<file path="config.mk">
export PLATFORM = ihp-sg13g2
export DESIGN_NAME = stat_update_ctrl
export DESIGN_NICKNAME = d
export VERILOG_FILES = /design/src/rtl/stat_pkg.sv /design/src/rtl/stat_next_word.sv /design/src/rtl/stat_update_ctrl.sv
export SDC_FILE = /design/constraint.sdc
export NUM_CORES = 1
export LEC_CHECK = 0
export ABC_CLOCK_PERIOD_IN_PS = 1200
export BUFFER_PORTS_ARGS = -buffer_cell sg13g2_buf_2
export CORE_MARGIN = 24
export CORE_UTILIZATION = 40
export CTS_BUF_LIST = sg13g2_buf_4 sg13g2_buf_8
export CTS_CLUSTER_SIZE = 7
export DETAILED_ROUTE_END_ITERATION = 6
export GPL_ROUTABILITY_DRIVEN = 0
export RECOVER_POWER = 50
export SYNTH_ARGS = -nofsm -noshare
export SYNTH_HDL_FRONTEND = slang
export SYNTH_HIERARCHICAL = 1
export SYNTH_SLANG_ARGS = --single-unit
</file>
<file path="constraint.sdc">
create_clock -name clk -period 1.2 [get_ports clk]
set_clock_uncertainty 0.05 [all_clocks]
set_input_delay 0.18 -clock clk [delete_from_list [all_inputs] [get_ports clk]]
set_output_delay 0.18 -clock clk [all_outputs]
set_load 0.01 [all_outputs]
</file>
<file path="src/rtl/stat_pkg.sv">
// Shared encodings for the status read-modify-write sequencer:
// op codes, FSM states and status-word bit positions.
package stat_pkg;

    localparam logic [1:0] OP_LOOKUP = 2'd0;
    localparam logic [1:0] OP_TOUCH  = 2'd1;
    localparam logic [1:0] OP_FILL   = 2'd2;
    localparam logic [1:0] OP_INVAL  = 2'd3;

    localparam logic [2:0] ST_IDLE     = 3'd0;  // waiting for a request
    localparam logic [2:0] ST_RD_ISSUE = 3'd1;  // read strobe up until un-frozen
    localparam logic [2:0] ST_RD_WAIT  = 3'd2;  // waiting for read data
    localparam logic [2:0] ST_WR_ISSUE = 3'd3;  // write strobe up until un-frozen
    localparam logic [2:0] ST_RSP      = 3'd4;  // prior status held for requester

    localparam int unsigned USE   = 2;
    localparam int unsigned VALID = 1;
    localparam int unsigned SPARE = 0;

    typedef logic [2:0] stat_word_t;

    function automatic stat_word_t pack_status(input logic use_bit,
                                               input logic valid_bit,
                                               input logic spare_bit);
        stat_word_t w;
        w        = '0;
        w[USE]   = use_bit;
        w[VALID] = valid_bit;
        w[SPARE] = spare_bit;
        return w;
    endfunction

endpackage

</file>
<file path="src/rtl/stat_next_word.sv">
// New status word as a function of the operation and the prior status.
module stat_next_word
    import stat_pkg::*;
(
    input  logic [1:0] op,
    input  logic [2:0] prior,
    output logic [2:0] next_word
);

    always_comb begin
        next_word = prior;
        case (op)
            OP_TOUCH: begin
                next_word[USE] = 1'b1;
            end
            OP_FILL: begin
                next_word[USE]   = 1'b1;
                next_word[VALID] = 1'b1;
                next_word[SPARE] = 1'b0;
            end
            OP_INVAL: begin
                next_word[USE]   = 1'b0;
                next_word[VALID] = 1'b0;
            end
            default: begin
                next_word = prior;
            end
        endcase
    end

endmodule

</file>
<file path="src/rtl/stat_update_ctrl.sv">
// Serialising read-modify-write sequencer in front of the status register file.
// Every output is a flop; next values are prepared one cycle ahead from state_d.
module stat_update_ctrl
    import stat_pkg::*;
#(
    parameter int ADDR_WIDTH = 3
) (
    input  logic                  clk,
    input  logic                  arst,
    input  logic                  i_req_valid,
    output logic                  o_req_ready,
    input  logic [1:0]            i_req_op,
    input  logic [ADDR_WIDTH-1:0] i_req_addr,
    output logic                  o_rsp_valid,
    input  logic                  i_rsp_ready,
    output logic                  o_rsp_was_valid,
    output logic                  o_rsp_was_used,
    output logic                  o_rsp_spare,
    output logic [ADDR_WIDTH-1:0] o_srf_addr,
    output logic                  o_srf_use,
    output logic                  o_srf_block_valid,
    output logic                  o_srf_spare_bit,
    output logic                  o_srf_wen,
    output logic                  o_srf_valid,
    input  logic                  i_srf_use,
    input  logic                  i_srf_block_valid,
    input  logic                  i_srf_spare_bit,
    input  logic                  i_srf_valid,
    input  logic                  i_srf_freeze
);

    logic [2:0]            state_q, state_d;
    logic [1:0]            op_q, op_d;
    logic [ADDR_WIDTH-1:0] addr_q, addr_d;
    logic [2:0]            prior_q, prior_d;
    logic [2:0]            wdata_q, wdata_d;
    logic                  req_ready_q, req_ready_d;
    logic                  rsp_valid_q, rsp_valid_d;
    logic                  srf_valid_q, srf_valid_d;
    logic                  srf_wen_q, srf_wen_d;

    logic [2:0]            rd_word;
    logic [2:0]            new_word;

    assign rd_word = pack_status(i_srf_use, i_srf_block_valid, i_srf_spare_bit);

    // Computed from the live read data so the write word is ready on WR_ISSUE entry.
    stat_next_word u_next_word (
        .op        (op_q),
        .prior     (rd_word),
        .next_word (new_word)
    );

    always_comb begin
        state_d     = state_q;
        op_d        = op_q;
        addr_d      = addr_q;
        prior_d     = prior_q;
        wdata_d     = wdata_q;
        req_ready_d = req_ready_q;
        rsp_valid_d = rsp_valid_q;
        srf_valid_d = srf_valid_q;
        srf_wen_d   = srf_wen_q;

        case (state_q)
            ST_IDLE: begin
                if (i_req_valid && req_ready_q) begin
                    state_d     = ST_RD_ISSUE;
                    op_d        = i_req_op;
                    addr_d      = i_req_addr;
                    wdata_d     = '0;
                    req_ready_d = 1'b0;
                    srf_valid_d = 1'b1;
                    srf_wen_d   = 1'b0;
                end
            end
            ST_RD_ISSUE: begin
                if (!i_srf_freeze) begin
                    state_d     = ST_RD_WAIT;
                    srf_valid_d = 1'b0;
                end
            end
            ST_RD_WAIT: begin
                if (i_srf_valid) begin
                    prior_d = rd_word;
                    if (op_q == OP_LOOKUP) begin
                        state_d     = ST_RSP;
                        rsp_valid_d = 1'b1;
                    end else begin
                        state_d     = ST_WR_ISSUE;
                        wdata_d     = new_word;
                        srf_valid_d = 1'b1;
                        srf_wen_d   = 1'b1;
                    end
                end
            end
            ST_WR_ISSUE: begin
                // Write completion is not awaited; accept alone retires the command.
                if (!i_srf_freeze) begin
                    state_d     = ST_RSP;
                    srf_valid_d = 1'b0;
                    srf_wen_d   = 1'b0;
                    rsp_valid_d = 1'b1;
                end
            end
            ST_RSP: begin
                if (i_rsp_ready) begin
                    state_d     = ST_IDLE;
                    rsp_valid_d = 1'b0;
                    req_ready_d = 1'b1;
                end
            end
            default: begin
                state_d     = ST_IDLE;
                req_ready_d = 1'b1;
                rsp_valid_d = 1'b0;
                srf_valid_d = 1'b0;
                srf_wen_d   = 1'b0;
            end
        endcase
    end

    always_ff @(posedge clk or posedge arst) begin
        if (arst) begin
            state_q     <= ST_IDLE;
            op_q        <= OP_LOOKUP;
            addr_q      <= '0;
            prior_q     <= '0;
            wdata_q     <= '0;
            req_ready_q <= 1'b1;
            rsp_valid_q <= 1'b0;
            srf_valid_q <= 1'b0;
            srf_wen_q   <= 1'b0;
        end else begin
            state_q     <= state_d;
            op_q        <= op_d;
            addr_q      <= addr_d;
            prior_q     <= prior_d;
            wdata_q     <= wdata_d;
            req_ready_q <= req_ready_d;
            rsp_valid_q <= rsp_valid_d;
            srf_valid_q <= srf_valid_d;
            srf_wen_q   <= srf_wen_d;
        end
    end

    assign o_req_ready       = req_ready_q;
    assign o_rsp_valid       = rsp_valid_q;
    assign o_rsp_was_used    = prior_q[USE];
    assign o_rsp_was_valid   = prior_q[VALID];
    assign o_rsp_spare       = prior_q[SPARE];
    assign o_srf_addr        = addr_q;
    assign o_srf_use         = wdata_q[USE];
    assign o_srf_block_valid = wdata_q[VALID];
    assign o_srf_spare_bit   = wdata_q[SPARE];
    assign o_srf_wen         = srf_wen_q;
    assign o_srf_valid       = srf_valid_q;

endmodule

</file>
<file path="ihp-sg13g2_excerpts/config.mk">
# From ihp-sg13g2/config.mk (excerpt)
# The design's config.mk overrides what is set with ?=.
export DONT_USE_CELLS += \
sg13g2_lgcp_1 \
sg13g2_sighold \
sg13g2_slgcp_1 \
sg13g2_dfrbp_2
export MIN_ROUTING_LAYER    ?= Metal2
export MAX_ROUTING_LAYER    ?= Metal5
</file>
<file path="ihp-sg13g2_excerpts/tech.lef">
# From ihp-sg13g2/lef/sg13g2_tech.lef (excerpt)
LAYER Metal1
  TYPE ROUTING ;
  DIRECTION HORIZONTAL ;
  PITCH 0.42 ;
  WIDTH 0.16 ;
END Metal1
LAYER Metal2
  TYPE ROUTING ;
  DIRECTION VERTICAL ;
  PITCH 0.48 ;
  WIDTH 0.20 ;
END Metal2
LAYER Metal3
  TYPE ROUTING ;
  DIRECTION HORIZONTAL ;
  PITCH 0.42 ;
  WIDTH 0.20 ;
END Metal3
LAYER Metal4
  TYPE ROUTING ;
  DIRECTION VERTICAL ;
  PITCH 0.48 ;
  WIDTH 0.20 ;
END Metal4
LAYER Metal5
  TYPE ROUTING ;
  DIRECTION HORIZONTAL ;
  PITCH 0.42 ;
  WIDTH 0.20 ;
END Metal5
# From ihp-sg13g2/lef/sg13g2_stdcell.lef (excerpt)
SITE CoreSite
  CLASS CORE ;
  SIZE 0.48 BY 3.78 ;
END CoreSite
</file>
<file path="ihp-sg13g2_excerpts/setRC.tcl">
# From ihp-sg13g2/setRC.tcl (excerpt)
# kohm/um and pF/um, for estimates until the routed wires are extracted.
set_layer_rc -layer Metal2 -resistance 2.53519E-03 -capacitance 1.69121E-04
set_layer_rc -layer Metal3 -resistance 1.54329E-03 -capacitance 1.82832E-04
set_layer_rc -layer Metal4 -resistance 6.31424E-04 -capacitance 1.66454E-04
set_layer_rc -layer Metal5 -resistance 6.84051E-04 -capacitance 8.57431E-05
set_wire_rc -signal -resistance 2.07259E-03 -capacitance 1.73072E-04
set_wire_rc -clock -resistance 2.48603E-03 -capacitance 1.44812E-04
</file>
<file path="ihp-sg13g2_excerpts/cells.lib">
/* Excerpt of the cell library that the flow read, with its values unchanged. Cells: for some kinds
   of gate, the type with the most total area after synthesis (run 1). It also covers part of the
   worst setup path after layout (run 1). Delay tables are given for some arcs of that path, cut to
   the rows and columns near its slews and loads. Of an arc's conditions, only those that set its
   delay on the path are kept. Further tables are examples, with their first few index points only.
   Everything else is left out. */
/* ihp-sg13g2/lib/sg13g2_stdcell_typ_1p20V_25C.lib */
library (sg13g2_stdcell_typ_1p20V_25C) {
  delay_model : table_lookup;
  capacitive_load_unit (1,pf);
  leakage_power_unit : "1pW";
  time_unit : "1ns";
  voltage_unit : "1V";
  nom_temperature : 25;
  nom_voltage : 1.2;
  operating_conditions (sg13g2_stdcell_typ_1p20V_25C) {
    process : 1;
    temperature : 25;
    voltage : 1.2;
  }
  power_lut_template (POWER_7x7ds1) {
    variable_1 : input_transition_time;
    variable_2 : total_output_net_capacitance;
  }
  lu_table_template (TIMING_DELAY_7x7ds1) {
    variable_1 : input_net_transition;
    variable_2 : total_output_net_capacitance;
  }
  power_lut_template (passive_POWER_7x1ds1) {
    variable_1 : input_transition_time;
  }
  cell (sg13g2_buf_1) {
    area : 7.2576;
    pin (X) {
      direction : "output";
      function : "A";
      max_capacitance : 0.3;
      timing () {
        related_pin : "A";
        timing_sense : positive_unate;
        timing_type : combinational;
        cell_rise (TIMING_DELAY_7x7ds1) {
          index_1 ("0.0186, 0.0966, 0.174");
          index_2 ("0.039, 0.0648");
          values ( \
            "0.158891, 0.230819", \
            "0.192875, 0.26469", \
            "0.214343, 0.286279" \
          );
        }
      }
    }
    pin (A) {
      direction : "input";
      capacitance : 0.00226339;
      rise_capacitance : 0.00229273;
      fall_capacitance : 0.00223405;
    }
  }
  cell (sg13g2_buf_16) {
    area : 45.36;
    cell_leakage_power : 1385.39;
    pin (X) {
      direction : "output";
      function : "A";
      max_capacitance : 4.8;
    }
    pin (A) {
      direction : "input";
      capacitance : 0.0170499;
      rise_capacitance : 0.0173358;
      fall_capacitance : 0.016764;
    }
  }
  cell (sg13g2_dfrbpq_1) {
    area : 48.9888;
    cell_leakage_power : 510.516;
    pin (Q) {
      direction : "output";
      function : "IQ";
      max_capacitance : 0.3;
      timing () {
        related_pin : "CLK";
        timing_sense : non_unate;
        timing_type : rising_edge;
        cell_rise (TIMING_DELAY_7x7ds1) {
          index_1 ("0.0186, 0.0966, 0.174");
          index_2 ("0.001, 0.0234, 0.039");
          values ( \
            "0.156312, 0.221556, 0.264872", \
            "0.193883, 0.259702, 0.303134", \
            "0.219552, 0.28525, 0.328671" \
          );
        }
      }
    }
    pin (CLK) {
      direction : "input";
      capacitance : 0.00276968;
      rise_capacitance : 0.00296935;
      fall_capacitance : 0.00253673;
      internal_power () {
        rise_power (passive_POWER_7x1ds1) {
          index_1 ("0.0186, 0.0966");
          values ( \
            "0.0110468, 0.0106605" \
          );
        }
      }
    }
    pin (D) {
      direction : "input";
      capacitance : 0.00141962;
      rise_capacitance : 0.00140953;
      fall_capacitance : 0.00142972;
    }
    pin (RESET_B) {
      direction : "input";
      capacitance : 0.00508666;
      rise_capacitance : 0.00509659;
      fall_capacitance : 0.00507838;
    }
    ff (IQ,IQN) {
      clear : "RESET_B'";
      clocked_on : "CLK";
      next_state : "D";
    }
  }
  cell (sg13g2_mux2_1) {
    area : 18.144;
    cell_leakage_power : 246.339;
    pin (X) {
      direction : "output";
      function : "(!S*A0)+(S*A1)";
      max_capacitance : 0.3;
      internal_power () {
        related_pin : "S";
        rise_power (POWER_7x7ds1) {
          index_1 ("0.0186, 0.0966, 0.174");
          index_2 ("0.001, 0.0234");
          values ( \
            "0.00907677, 0.00945737", \
            "0.00898543, 0.00934673", \
            "0.00895423, 0.00924473" \
          );
        }
      }
    }
    pin (A0) {
      direction : "input";
      capacitance : 0.00278055;
      rise_capacitance : 0.00282301;
      fall_capacitance : 0.00273808;
    }
    pin (A1) {
      direction : "input";
      capacitance : 0.00288461;
      rise_capacitance : 0.0029269;
      fall_capacitance : 0.00284232;
    }
    pin (S) {
      direction : "input";
      capacitance : 0.00505031;
      rise_capacitance : 0.00509659;
      fall_capacitance : 0.00500403;
    }
  }
  cell (sg13g2_nand2_1) {
    area : 7.2576;
    pin (Y) {
      direction : "output";
      function : "!(A*B)";
      max_capacitance : 0.3;
      timing () {
        related_pin : "B";
        timing_sense : negative_unate;
        timing_type : combinational;
        cell_fall (TIMING_DELAY_7x7ds1) {
          index_1 ("0.0966, 0.174, 0.3294, 0.6408");
          index_2 ("0.001, 0.0234");
          values ( \
            "0.0596944, 0.16506", \
            "0.0739712, 0.196359", \
            "0.0923331, 0.247586", \
            "0.116725, 0.327295" \
          );
        }
      }
    }
    pin (A) {
      direction : "input";
      capacitance : 0.00288593;
      rise_capacitance : 0.00292764;
      fall_capacitance : 0.00284422;
    }
    pin (B) {
      direction : "input";
      capacitance : 0.00297812;
      rise_capacitance : 0.00309603;
      fall_capacitance : 0.0028602;
    }
  }
  cell (sg13g2_nand2b_2) {
    area : 14.5152;
    pin (Y) {
      direction : "output";
      function : "!(!A_N*B)";
      max_capacitance : 0.6;
      timing () {
        related_pin : "B";
        timing_sense : negative_unate;
        timing_type : combinational;
        cell_fall (TIMING_DELAY_7x7ds1) {
          index_1 ("0.0966, 0.174, 0.3294");
          index_2 ("0.001, 0.0468");
          values ( \
            "0.0485484, 0.170376", \
            "0.0602434, 0.206255", \
            "0.0761152, 0.262702" \
          );
        }
      }
    }
    pin (A_N) {
      direction : "input";
      capacitance : 0.00219968;
      rise_capacitance : 0.00223209;
      fall_capacitance : 0.00216728;
    }
    pin (B) {
      direction : "input";
      capacitance : 0.00561566;
      rise_capacitance : 0.00570838;
      fall_capacitance : 0.00552294;
    }
  }
  cell (sg13g2_nor4_2) {
    area : 21.7728;
    pin (Y) {
      direction : "output";
      function : "!(A+B+C+D)";
      max_capacitance : 0.6;
      timing () {
        related_pin : "D";
        timing_sense : negative_unate;
        timing_type : combinational;
        cell_rise (TIMING_DELAY_7x7ds1) {
          index_1 ("0.0186, 0.0966, 0.174");
          index_2 ("0.001, 0.0468");
          values ( \
            "0.0622659, 0.339914", \
            "0.0865372, 0.365531", \
            "0.10441, 0.392836" \
          );
        }
      }
    }
    pin (A) {
      direction : "input";
      capacitance : 0.00575888;
      rise_capacitance : 0.00569235;
      fall_capacitance : 0.0058254;
    }
    pin (B) {
      direction : "input";
      capacitance : 0.00571716;
      rise_capacitance : 0.00569981;
      fall_capacitance : 0.0057345;
    }
    pin (C) {
      direction : "input";
      capacitance : 0.00567206;
      rise_capacitance : 0.00570015;
      fall_capacitance : 0.00564397;
    }
    pin (D) {
      direction : "input";
      capacitance : 0.00553397;
      rise_capacitance : 0.00571868;
      fall_capacitance : 0.00534926;
    }
  }
  cell (sg13g2_o21ai_1) {
    area : 9.072;
    pin (Y) {
      direction : "output";
      function : "!((A1+A2)*B1)";
      max_capacitance : 0.3;
      timing () {
        related_pin : "B1";
        timing_sense : negative_unate;
        timing_type : combinational;
        when : "(!A1 * A2)";
        cell_rise (TIMING_DELAY_7x7ds1) {
          index_1 ("0.0186, 0.0966");
          index_2 ("0.001, 0.0234");
          values ( \
            "0.0262113, 0.103863", \
            "0.049992, 0.147256" \
          );
        }
      }
    }
    pin (A1) {
      direction : "input";
      capacitance : 0.00337155;
      rise_capacitance : 0.00346418;
      fall_capacitance : 0.00327892;
    }
    pin (A2) {
      direction : "input";
      capacitance : 0.0033406;
      rise_capacitance : 0.00352754;
      fall_capacitance : 0.00315366;
    }
    pin (B1) {
      direction : "input";
      capacitance : 0.00320963;
      rise_capacitance : 0.00329962;
      fall_capacitance : 0.00311964;
    }
  }
}
</file>
# == Yosys cells after proc, flatten, opt, wreduce, memory -nomap -nowiden ==
# Index checks and enable logic that the tools add are counted.
# totals
regBits,18
in_bits,14
# classes
n_eq_ne,15
mux,28
n_bitwise,4
n_reduce_logical,17
# ops
operator,count
$mux W3,9
$reduce_and A5 Y1,4
$ne A2 B2 Y1 const B,8
$pmux W3 S5,1
$pmux W1 S4,3
$mux W1,11
$reduce_or A2 Y1,4
$eq A3 B2 Y1 const B,2
$pmux W3 S2,1
$eq A2 B2 Y1 const B,2
$not A1 Y1,4
$pmux W1 S2,2
$reduce_and A2 Y1,2
$reduce_and A4 Y1,1
$eq A3 B1 Y1 const B,1
$eq A3 B3 Y1 const B,1
$logic_not A3 Y1,1
$pmux W1 S3,1
$reduce_and A3 Y1,1
$reduce_or A3 Y1,1
$eq A2 B1 Y1 const B,1
$logic_not A2 Y1,1
$reduce_bool A2 Y1,1
$logic_and A1 B1 Y1,1

# == Longest topological paths before layout ==
# Gate-level depths: netlist (run 1).
# logic_depth
ltp_word,6
mapped_depth,5
ltp_nobuf,4

# == By module ==
# The synthesis (run 1) kept the hierarchy.
# by_module_without_submodules
mod,n_inst,cells_each,area_each_um2,seq_area_each_um2
stat_update_ctrl,1,95,1765.3,881.8
stat_next_word,1,6,50.8,0.0

# == Least setup slack after synthesis (run 1) ==
# No wires, ideal clock.
# synth_path
path_kind,reg-to-reg
start,register state_q[0]
end,register op_q[1]
setup_ps,119
arrival_time_ps,679
required_time_ps,1031
slack_ps,352
path_stages_with_launch,5
path_buffers,1
path_cell_list,dfrbpq_1 -> buf_16 -> nor3_2 -> nand2_2 -> mux2_1
# synth_via
elab_chain_len,2
# synth_rtl
element,line_no,text
start: declaration,stat_update_ctrl.sv:32,"logic [2:0] state_q, state_d;"
start signal: assignment,stat_update_ctrl.sv:135,state_q <= state_d;
$logic_not A3 Y1,stat_update_ctrl.sv:65,case (state_q)
$reduce_and A2 Y1 (no line),--,
end signal: assignment,stat_update_ctrl.sv:136,op_q <= op_d;
end: declaration,stat_update_ctrl.sv:33,"logic [1:0] op_q, op_d;"
# No other way between the ends.
# A chain may end at the register's enable or synchronous reset.

# == Worst setup path in the final report (run 1) ==
# layout_path
start,register state_q[1]
end,register wdata_q[1]
# layout_via
elab_chain_len,3
elab_cells_between_ends,8
# layout_rtl
element,line_no,text
$eq A3 B2 Y1 / $logic_not A3 Y1 (equally long branches),stat_update_ctrl.sv:65,
$ne A2 B2 Y1 (no line) / $reduce_bool A2 Y1 (equally long branches),--,
$reduce_and A4 Y1 (no line),--,
end signal: assignment,stat_update_ctrl.sv:139,wdata_q <= wdata_d;
end: declaration,stat_update_ctrl.sv:36,"logic [2:0] wdata_q, wdata_d;"
# Several ways; a longest one is shown, not always the timed one.

# == Cells and area after synthesis (run 1), for the excerpt's cell types ==
# synth_cell_usage
lib_cell,count,area_um2
dfrbpq_1,18,881.8
mux2_1,9,163.3
buf_16,2,90.7
o21ai_1,10,90.7
nand2_1,8,58.1
nor4_2,1,21.8
nand2b_2,1,14.5
types not in the excerpt (19),52,495.3
total,101,1816.1

# == Cell delays on the worst setup path of the routed design (run 1) ==
# Extracted parasitics: loads include the wires, and delays are computed at the effective capacitance, not at the whole load.
# layout_path_start
path_kind,reg-to-reg
launch_clock_arrival_ns,0.1855
# layout_path_arcs
lib_cell,arc,edges,wire_delay_in_ns,in_slew_ns,fanout,load_pF,arc_delay_ns
dfrbpq_1,CLK to Q,rise to rise,0.0000,0.0404,2,0.0059,0.1810
buf_1,A to X,rise to rise,0.0000,0.0346,8,0.0409,0.1710
nand2b_2,B to Y,rise to fall,0.0004,0.1717,4,0.0216,0.1250
nor4_2,D to Y,fall to rise,0.0001,0.0984,4,0.0176,0.1883
nand2_1,B to Y,rise to fall,0.0001,0.2043,1,0.0052,0.1016
o21ai_1,B1 to Y,fall to rise,0.0001,0.0616,1,0.0048,0.0545
# layout_path_end
arrival_time_ns,1.0077
required_time_ns,1.2003
slack_ns,0.1927

==> flow_summary.yaml, run 1 <==
floorplan:
  rows: 17
  die_x_um: 115.4
  core-area_um2: 4318
  nWellTaps: 0
  dieArea_um2: 13310
  die_y_um: 115.4
  boundaryPins: 27
  start_util_pct: 42.06
yosys:
  ys_seq_elements: 18
  yosysTopAreaCellShare_pct: 48.55
  netlist_top_cells_area: "dfrbpq_1 (49%), mux2_1 (9.0%), buf_16 (5.0%)"
  synth_fp_nets: 115
  synthesis.area_um2: 1816
  yosys_warnings: 4
  synth.distinct_cells: 26
  syn_area_per_cell_um2: 17.98
  netlist_instances: 101
  synth.largest_area_cell: "dfrbpq_1"
  seq_area_frac_synth_pct: 48.55
power_and_ir_drop:
  cellLeakagePower_nw: 147.4
  powerDensity_nw_per_um2: 1192
  power_mw: 2.456
  ir_worst_vdd_mv: 19.19
worst_setup_path:
  critical_path_arrival_ps: 1010
  r2r-end: "wdata_q[1]$_DFFE_PP0P_"
  r2r_slack_ps: 190
  cp_slowest_stage_delay_ps: 190
  start_kind: "register"
  cp_max_fo: 8
  critPathBufInv: 1
  cp_cell_sequence: "buf_1, nand2b_2, nor4_2, nand2_1, o21ai_1"
  worstRegToRegCells: 5
  cp_top_family: "simple AND/OR/NAND/NOR gates"
  r2r-start: "state_q[1]$_DFFE_PP0P_"
  required_ps: 1200
  critical_path_class: "reg2reg"
  end_kind: "register"
  worst_path_max_delay_cell: "nor4_2"
clocking:
  cts_tree: "done"
  cts_htree_levels: 2
  ctsHoldBuffers: 0
  numCtsBuffers: 5
  clk_latency_ps: 190
  cts_resized: 0
  root_buffer: "buf_4"
  clkTransAtPathRegs_ps: 40
  clock_path_buffers: 2
  postCtsSetupBuffers: 0
  cts.sinks: 18
global_route:
  grt_pass1_wl_mm: 5.313
  grt_pass1_vias: 852
  gr-total-overflow: 0
  antenna_found_initial: 0
  grt_start_max_net_pins: 9
  grt_use_total_pct: 3.633
timing:
  setup_slack_ps: 192.7
  final_max_slew_viol_count: 0
  rsz0062_at_grt: "no"
  fin_crit_sh_pct: 83.94
  hold_ws_ps: 133.2
  drv_fanout: 0
  setup_viol: 0
  tightest_slew_ps: 204.3
  max_freq_mhz: 992.7
  slew_headroom_pct: 91.85
  setup-tns-final_ps: 0
  hold_violations: 0
  min_period_ps: 1007
route:
  dr.pass1.iters: 4
  postRouteAntennaNets: 0
  drt-total-wl_mm: 3.311
  num_vias: 777
  drc: 0
  drt_iter0_drc: 66
  routedWlPerCell_um: 23.99
  avgViaCountPerCell: 5.630
min_path:
  whs_path_depth: 2
  hold_end: "o_srf_addr[1]$_DFFE_PP0P_"
  hold_path_class: "in2reg"
  holdCritStartpoint: "i_req_addr[1]"
status:
  status: "finished clean"
finish:
  finalInstanceArea_um2: 2061
  fin_nets: 152
  fin_cells: 138
  n_antenna_cell: 0
  drive_above_1_share_pct: 24.64
  area_growth_pct: 13.49
  utilization_pct: 47.73
flow_run:
  maxCapViolations: 0
placement:
  dpl_cell_area_um2: 1989
  post-place-ws_ps: 199.5
  numPortBuffers: 26
  place_inst: 131
  place_hpwl_mm: 2.724
==> cell families after synthesis <==
group	Yosys count	synth area share, %
AND/OR/NAND/NOR	39	21.48
AO/OA/AOI/OAI	20	11.09
flip-flops	18	48.55
buffers and inverters	15	9.891
multiplexers	9	8.991
==> sequential cells by signal (all words and copies together) (netlist names) <==
register,flops
o_srf_addr,3
wdata_q,3
o_req_ready,1
o_srf_valid,1
prior_q,3
o_srf_wen,1
o_rsp_valid,1
state_q,3
op_q,2
==> worst max-delay path by stage <==
stage	from	end	slack, ps	cells past startpoint
after floorplan	state_q[0]$_DFFE_PP0P_	op_q[1]$_DFFE_PP0P_	350	4
after global placement	state_q[1]$_DFFE_PP0P_	o_srf_valid$_DFFE_PP0P_	230	4
after detailed placement	state_q[1]$_DFFE_PP0P_	wdata_q[1]$_DFFE_PP0P_	200	5
after CTS	state_q[1]$_DFFE_PP0P_	wdata_q[1]$_DFFE_PP0P_	180	5
after global routing	state_q[1]$_DFFE_PP0P_	wdata_q[1]$_DFFE_PP0P_	80	5
final	state_q[1]$_DFFE_PP0P_	wdata_q[1]$_DFFE_PP0P_	190	5
==> report_power, final <==
part	total (mW)	internal [mW]	switching, mW
Clock	0.298	0.158	0.140
Sequential	1.32	1.19	0.129
Combinational	0.838	0.420	0.418
Total	2.46	1.77	0.687
==> cells in the final DEF (no fill, tap or decap), types with 2 or more instances in the layout <==
master     n
nor2_1     3
nand3_1    3
or2_1      2
buf_4      5
a22oi_1    2
inv_1     14
and2_1     3
nor2b_1    3
nor3_1     2
a21o_1     3
nand2_1    8
buf_1     13
nor3_2     3
o21ai_1   10
a21oi_1    4
mux2_1     9
buf_2     20
nand2b_1   5
dfrbpq_1  18
==> layer usage <==
metal | wire [um] | track usage [%] | vias to the layer above
Metal1 | - | - | 426
Metal2 | 1742 | 9.153 | 340
Metal3 | 1527 | 5.765 | 11
Metal4 | 40 | 0 | 0
Metal5 | 0 | 0 | -
==> layout make-up <==
type	instances	area (um^2)
clock buffer	5	72.58
multi-input combinational	68	754.8
timing repair buffer	33	275.8
clock inverter	2	10.89
fill	278	2257
sequential	18	881.8
inverter	12	65.32
==> synthesized netlist by cell type, drive strengths merged <==
master   n
nand2    9
buf      3
nor4     1
a22oi    2
o21ai   10
dfrbpq  18
nand3    3
and2     3
nand3b   1
nor2     3
a21oi    4
or2      3
a21o     3
inv     12
nor2b    4
or3      1
nand2b   6
mux2     9
nor3     5
a221oi   1
==> worst register-to-register path, delay by kind of cell, from the launching register on <==
| kind | cells | stage delay [ps] |
|---|---|---|
| AOI/OAI and AO/OA | 1 | 50 |
| DFF | 1 | 180 |
| buffers and inverters | 1 | 170 |
| and+or+nand+nor | 3 | 420 |
Note: power is estimated with default switching activity, not from simulation.
==> run 2, diff against run 1 <==
Settings changed: ABC_CLOCK_PERIOD_IN_PS 1200 to 1000.
Clock period 1.2 ns to 1 ns, I/O delays scaled along.
==> run 2 against run 1 <==
Effect of this change:
- sequential share of layout area down 1.1 points
- clock-buffer cell count unchanged
- global-route usage about the same
- clock power up 20%
- non-clock buffer count up 6
- sequential cell count unchanged
- critical endpoint is now o_srf_valid$_DFFE_PP0P_
- wire length up 5.6%
==> flow_summary.yaml, run 2 (synthesis results as in run 1) <==
status:
  status: "finished clean"
clocking:
  cts.sinks: 18
  clock_path_buffers: 2
  cts_htree_levels: 2
  ctsHoldBuffers: 0
  cts_tree: "done"
  numCtsBuffers: 5
  clkTransAtPathRegs_ps: 40
  root_buffer: "buf_4"
  clk_latency_ps: 190
timing:
  tightest_slew_ps: 226.9
  setup_viol: 0
  drv_fanout: 0
  final_max_slew_viol_count: 0
  max_freq_mhz: 1044
  min_period_ps: 957.9
  rsz0062_at_grt: "no"
  setup-tns-final_ps: 0
  fin_crit_sh_pct: 95.79
  slew_headroom_pct: 90.95
  hold_violations: 0
min_path:
  hold_path_class: "in2reg"
global_route:
  gr-total-overflow: 0
  antenna_found_initial: 0
  grt_start_max_net_pins: 9
  grt_use_total_pct: 3.678
  grt_pass1_wl_mm: 5.400
  grt_pass1_vias: 843
route:
  dr_wl_metal4_um: 47
  wl_metal2_mm: 1.954
  routedWlPerCell_um: 24.28
  postRouteAntennaNets: 0
  wl_metal3_mm: 1.495
  num_vias: 815
  avgViaCountPerCell: 5.660
  drc: 0
  drt_iter0_drc: 63
  drt-total-wl_mm: 3.497
  dr.pass1.iters: 4
power_and_ir_drop:
  power_mw: 3.052
  cellLeakagePower_nw: 144.1
  powerDensity_nw_per_um2: 1435
  ir_worst_vdd_mv: 9.257
placement:
  numPortBuffers: 26
  place_hpwl_mm: 2.862
  place_inst: 136
worst_setup_path:
  required_ps: 1010
  critical_path_class: "reg2reg"
  cp_slowest_stage_delay_ps: 210
  cp_max_fo: 6
  start_kind: "register"
  critPathBufInv: 1
  worst_path_max_delay_cell: "dfrbpq_2"
  cp_cell_sequence: "buf_1, and2_1, a22oi_1, a21o_1, nand3b_1"
  cp_top_family: "compound AO/OA/AOI/OAI gates"
  end_kind: "register"
  critical_path_arrival_ps: 970
floorplan:
  die_y_um: 115.4
  dieArea_um2: 13310
  rows: 17
  core-area_um2: 4318
  nWellTaps: 0
  die_x_um: 115.4
  boundaryPins: 27
  start_util_pct: 42.06
finish:
  fin_cells: 144
  utilization_pct: 49.24
  final_common_cell: "buf_2"
  final_cell_mix: "buf_2 (24), dfrbpq_1 (15), buf_1 (15), inv_1 (14), o21ai_1 (10)"
  drive_above_1_share_pct: 29.86
  fin_nets: 158
  n_antenna_cell: 0
  area_growth_pct: 17.08
  fillers: 281
flow_run:
  maxCapViolations: 0
-- run 2: metal layers --
metal / track usage (%) / up-vias / part of all wire (%)
Metal4: 0 / 0 / 1.3
Metal2: 9.392 / 362 / 56
Metal3: 5.739 / 13 / 43
Metal5: 0 / - / 0
Metal1: - / 440 / -
-- run 2: path summary, 6_finish.rpt --
| kind | startpoint | endpoint | slack (ps) | cells past startpoint |
|---|---|---|---|---|
| max | state_q[0]$_DFFE_PP0P_ | o_srf_valid$_DFFE_PP0P_ | 40 | 5 |
| min | i_req_op[1] | op_q[1]$_DFFE_PP0P_ | 100 | 2 |
| max reg2reg | state_q[0]$_DFFE_PP0P_ | o_srf_valid$_DFFE_PP0P_ | 40 | 5 |
| min reg2reg | o_rsp_valid$_DFFE_PP0P_ | o_rsp_valid$_DFFE_PP0P_ | 250 | 2 |
| max in group asynchronous | arst | prior_q[2]$_DFFE_PP0P_ | 350 | 3 |
| min in group asynchronous | arst | state_q[2]$_DFFE_PP0P_ | 240 | 2 |
-- run 2: power breakdown --
group	switching, mW	internal, mW
sequential	0.141	1.44
clock	0.167	0.190
combinational	0.550	0.565
total	0.858	2.19
-- run 2: stage by stage --
| stage | setup slack [ps] | cell area, um^2 | hold slack (ps) |
|---|---|---|---|
| after detailed placement | 35.88 | 2045 | 244.9 |
| after global routing | 1.720 | 2126 | 92.04 |
| after global placement | 37.51 | 2045 | 240.2 |
| final | 42.10 | 2126 | 103.3 |
| after floorplan | 152.1 | 1816 | 224.8 |
| after CTS | 27.29 | 2128 | 97.50 |
-- run 2: layout make-up --
class                           count  area (um^2)  share of cell area (%)
Sequential cell                    18        887.2                   41.72
Multi-Input combinational cell     68        763.9                   35.92
Timing Repair Buffer               39        326.6                   15.36
Clock buffer                        5        72.58                   3.413
Inverter                           12        65.32                   3.072
Clock inverter                      2        10.89                  0.5119
-- run 2: what timing repair did --
| action | 4_1_cts | 5_1_grt |
|---|---|---|
| setup buffers | 0 | 1 |
| gates resized for setup | 0 | 6 |
| setup endpoints to repair | 0 | 14 |
==> run 3, diff against run 2 <==
Settings changed: GPL_TIMING_DRIVEN set to 0.
==> run 3 against run 2 <==
Effect of this change:
- final area rose by 8.5%
- critical endpoint is now op_q[0]$_DFFE_PP0P_
- sequential share of layout area down 3.2 points
- core utilization grew 4.2 points
- largest cell class unchanged
- final cell count up 2.1%
- non-clock buffer count grew 3
- setup slack got worse by 2.7 ps
- critical path depth is the same
- total power is 11% higher
- combinational power increased by 29%
- largest power group unchanged
- die area is the same
- maximum frequency decreased by 0.28%
==> flow_summary.yaml, run 3 (synthesis results as in run 1) <==
clocking:
  clock_path_buffers: 2
  root_buffer: "buf_4"
  numCtsBuffers: 5
  clk_latency_ps: 190
  clkTransAtPathRegs_ps: 40
  cts_tree: "done"
  cts_htree_levels: 2
  cts.sinks: 18
  ctsHoldBuffers: 0
route:
  wl_metal3_mm: 1.580
  num_vias: 841
  postRouteAntennaNets: 0
  drc: 0
  routedWlPerCell_um: 24.76
  drt-total-wl_mm: 3.639
  dr_wl_metal4_um: 160
  drt_iter0_drc: 108
  dr.pass1.iters: 4
  avgViaCountPerCell: 5.721
  wl_metal2_mm: 1.898
power_and_ir_drop:
  power_mw: 3.385
  cellLeakagePower_nw: 138.5
  ir_worst_vdd_mv: 12.29
  powerDensity_nw_per_um2: 1467
floorplan:
  dieArea_um2: 13310
  rows: 17
  die_x_um: 115.4
  die_y_um: 115.4
  nWellTaps: 0
  boundaryPins: 27
  core-area_um2: 4318
  start_util_pct: 42.06
timing:
  slew_headroom_pct: 90.58
  setup_viol: 0
  drv_fanout: 0
  final_max_slew_viol_count: 0
  hold_violations: 0
  tightest_slew_ps: 236.2
  fin_crit_sh_pct: 96.06
  min_period_ps: 960.6
  hold_ws_ps: 104.3
  rsz0062_at_grt: "yes"
  max_freq_mhz: 1041
  setup_slack_ps: 39.37
  setup-tns-final_ps: 0
finish:
  final_cell_mix: "buf_2 (23), inv_1 (14), buf_1 (14), dfrbpq_1 (14), o21ai_1 (10)"
  n_antenna_cell: 0
  register_area_um2: 889.1
  fin_nets: 161
  fillers: 264
  area_growth_pct: 27.07
  final_common_cell: "buf_2"
  multiInputGateArea_um2: 754.8
  drive_above_1_share_pct: 31.29
worst_setup_path:
  worstSetupEndpoint: "op_q[0]$_DFFE_PP0P_"
  cp_max_fo: 7
  required_ps: 1020
  critical_path_arrival_ps: 980
  critPathLaunch: "state_q[2]$_DFFE_PP0P_"
  worstRegToRegCells: 5
  start_kind: "register"
  r2r-start: "state_q[2]$_DFFE_PP0P_"
  r2r-end: "op_q[0]$_DFFE_PP0P_"
  r2r_slack_ps: 40
  critical_path_class: "reg2reg"
  end_kind: "register"
placement:
  post-place-ws_ps: -128.0
  place_hpwl_mm: 2.824
  numPortBuffers: 26
global_route:
  grt_pass1_wl_mm: 5.716
  antenna_found_initial: 0
  gr-total-overflow: 0
  grt_pass1_vias: 872
  grt_start_max_net_pins: 9
  grt_use_total_pct: 3.909
flow_run:
  maxCapViolations: 0
min_path:
  hold_path_class: "in2reg"
status:
  status: "finished clean"
==> run 3: area by class of cell <==
class                           instances  share of cell area (%)
Buffer                                  2                   3.931
Clock buffer                            5                   3.145
Sequential cell                        18                   38.52
Timing Repair Buffer                   40                   18.40
Clock inverter                          2                  0.4717
Multi-Input combinational cell         68                   32.70
Inverter                               12                   2.830
==> run 3: how the worst min path moves through the flow <==
stage / start / end / slack [ps] / cells after the start
after global placement: wdata_q[0]$_DFFE_PP0P_ / wdata_q[0]$_DFFE_PP0P_ / 240 / 2
final: i_req_addr[2] / o_srf_addr[2]$_DFFE_PP0P_ / 100 / 2
after global routing: i_req_addr[2] / o_srf_addr[2]$_DFFE_PP0P_ / 90 / 2
after floorplan: i_req_valid / o_req_ready$_DFFE_PP1P_ / 220 / 2
after detailed placement: wdata_q[2]$_DFFE_PP0P_ / wdata_q[2]$_DFFE_PP0P_ / 240 / 2
after CTS: i_req_addr[2] / o_srf_addr[2]$_DFFE_PP0P_ / 100 / 2
==> run 3: power breakdown <==
group | internal [mW] | switching (mW)
Clock | 0.189 | 0.168
Combinational | 0.843 | 0.589
Sequential | 1.44 | 0.152
==> run 3: layer usage <==
metal | track usage, % | vias up | part of all wire (%)
Metal5 | 0 | - | 0
Metal1 | - | 447 | -
Metal3 | 6.237 | 30 | 43
Metal4 | 0 | 0 | 4.4
Metal2 | 9.802 | 364 | 52
==> run 3: timing repair <==
| item | CTS | global route |
|---|---|---|
| setup buffers | 4 | 5 |
| endpoints found under the setup margin | 18 | 11 |
| resized for setup | 8 | 7 |
| pin swaps | 3 | 5 |
==> run 3: worst max-delay path, stage by stage, from the launching register on <==
cell and delay, ps:
dfrbpq_2 210, buf_16 90, buf_16 70, nor3_2 120
nand2_2 140, mux2_1 160
==> run 3: through the flow <==
| step | cells | cell area (um^2) | util (%) |
|---|---|---|---|
| global placement | 127 | 2052 | 47.52 |
| finish | 147 | 2308 | 53.45 |
| CTS | 143 | 2230 | 51.64 |
| floorplan | 101 | 1816 | - |
| global route | 147 | 2308 | 53.45 |
| detailed placement | 132 | 2088 | 48.36 |
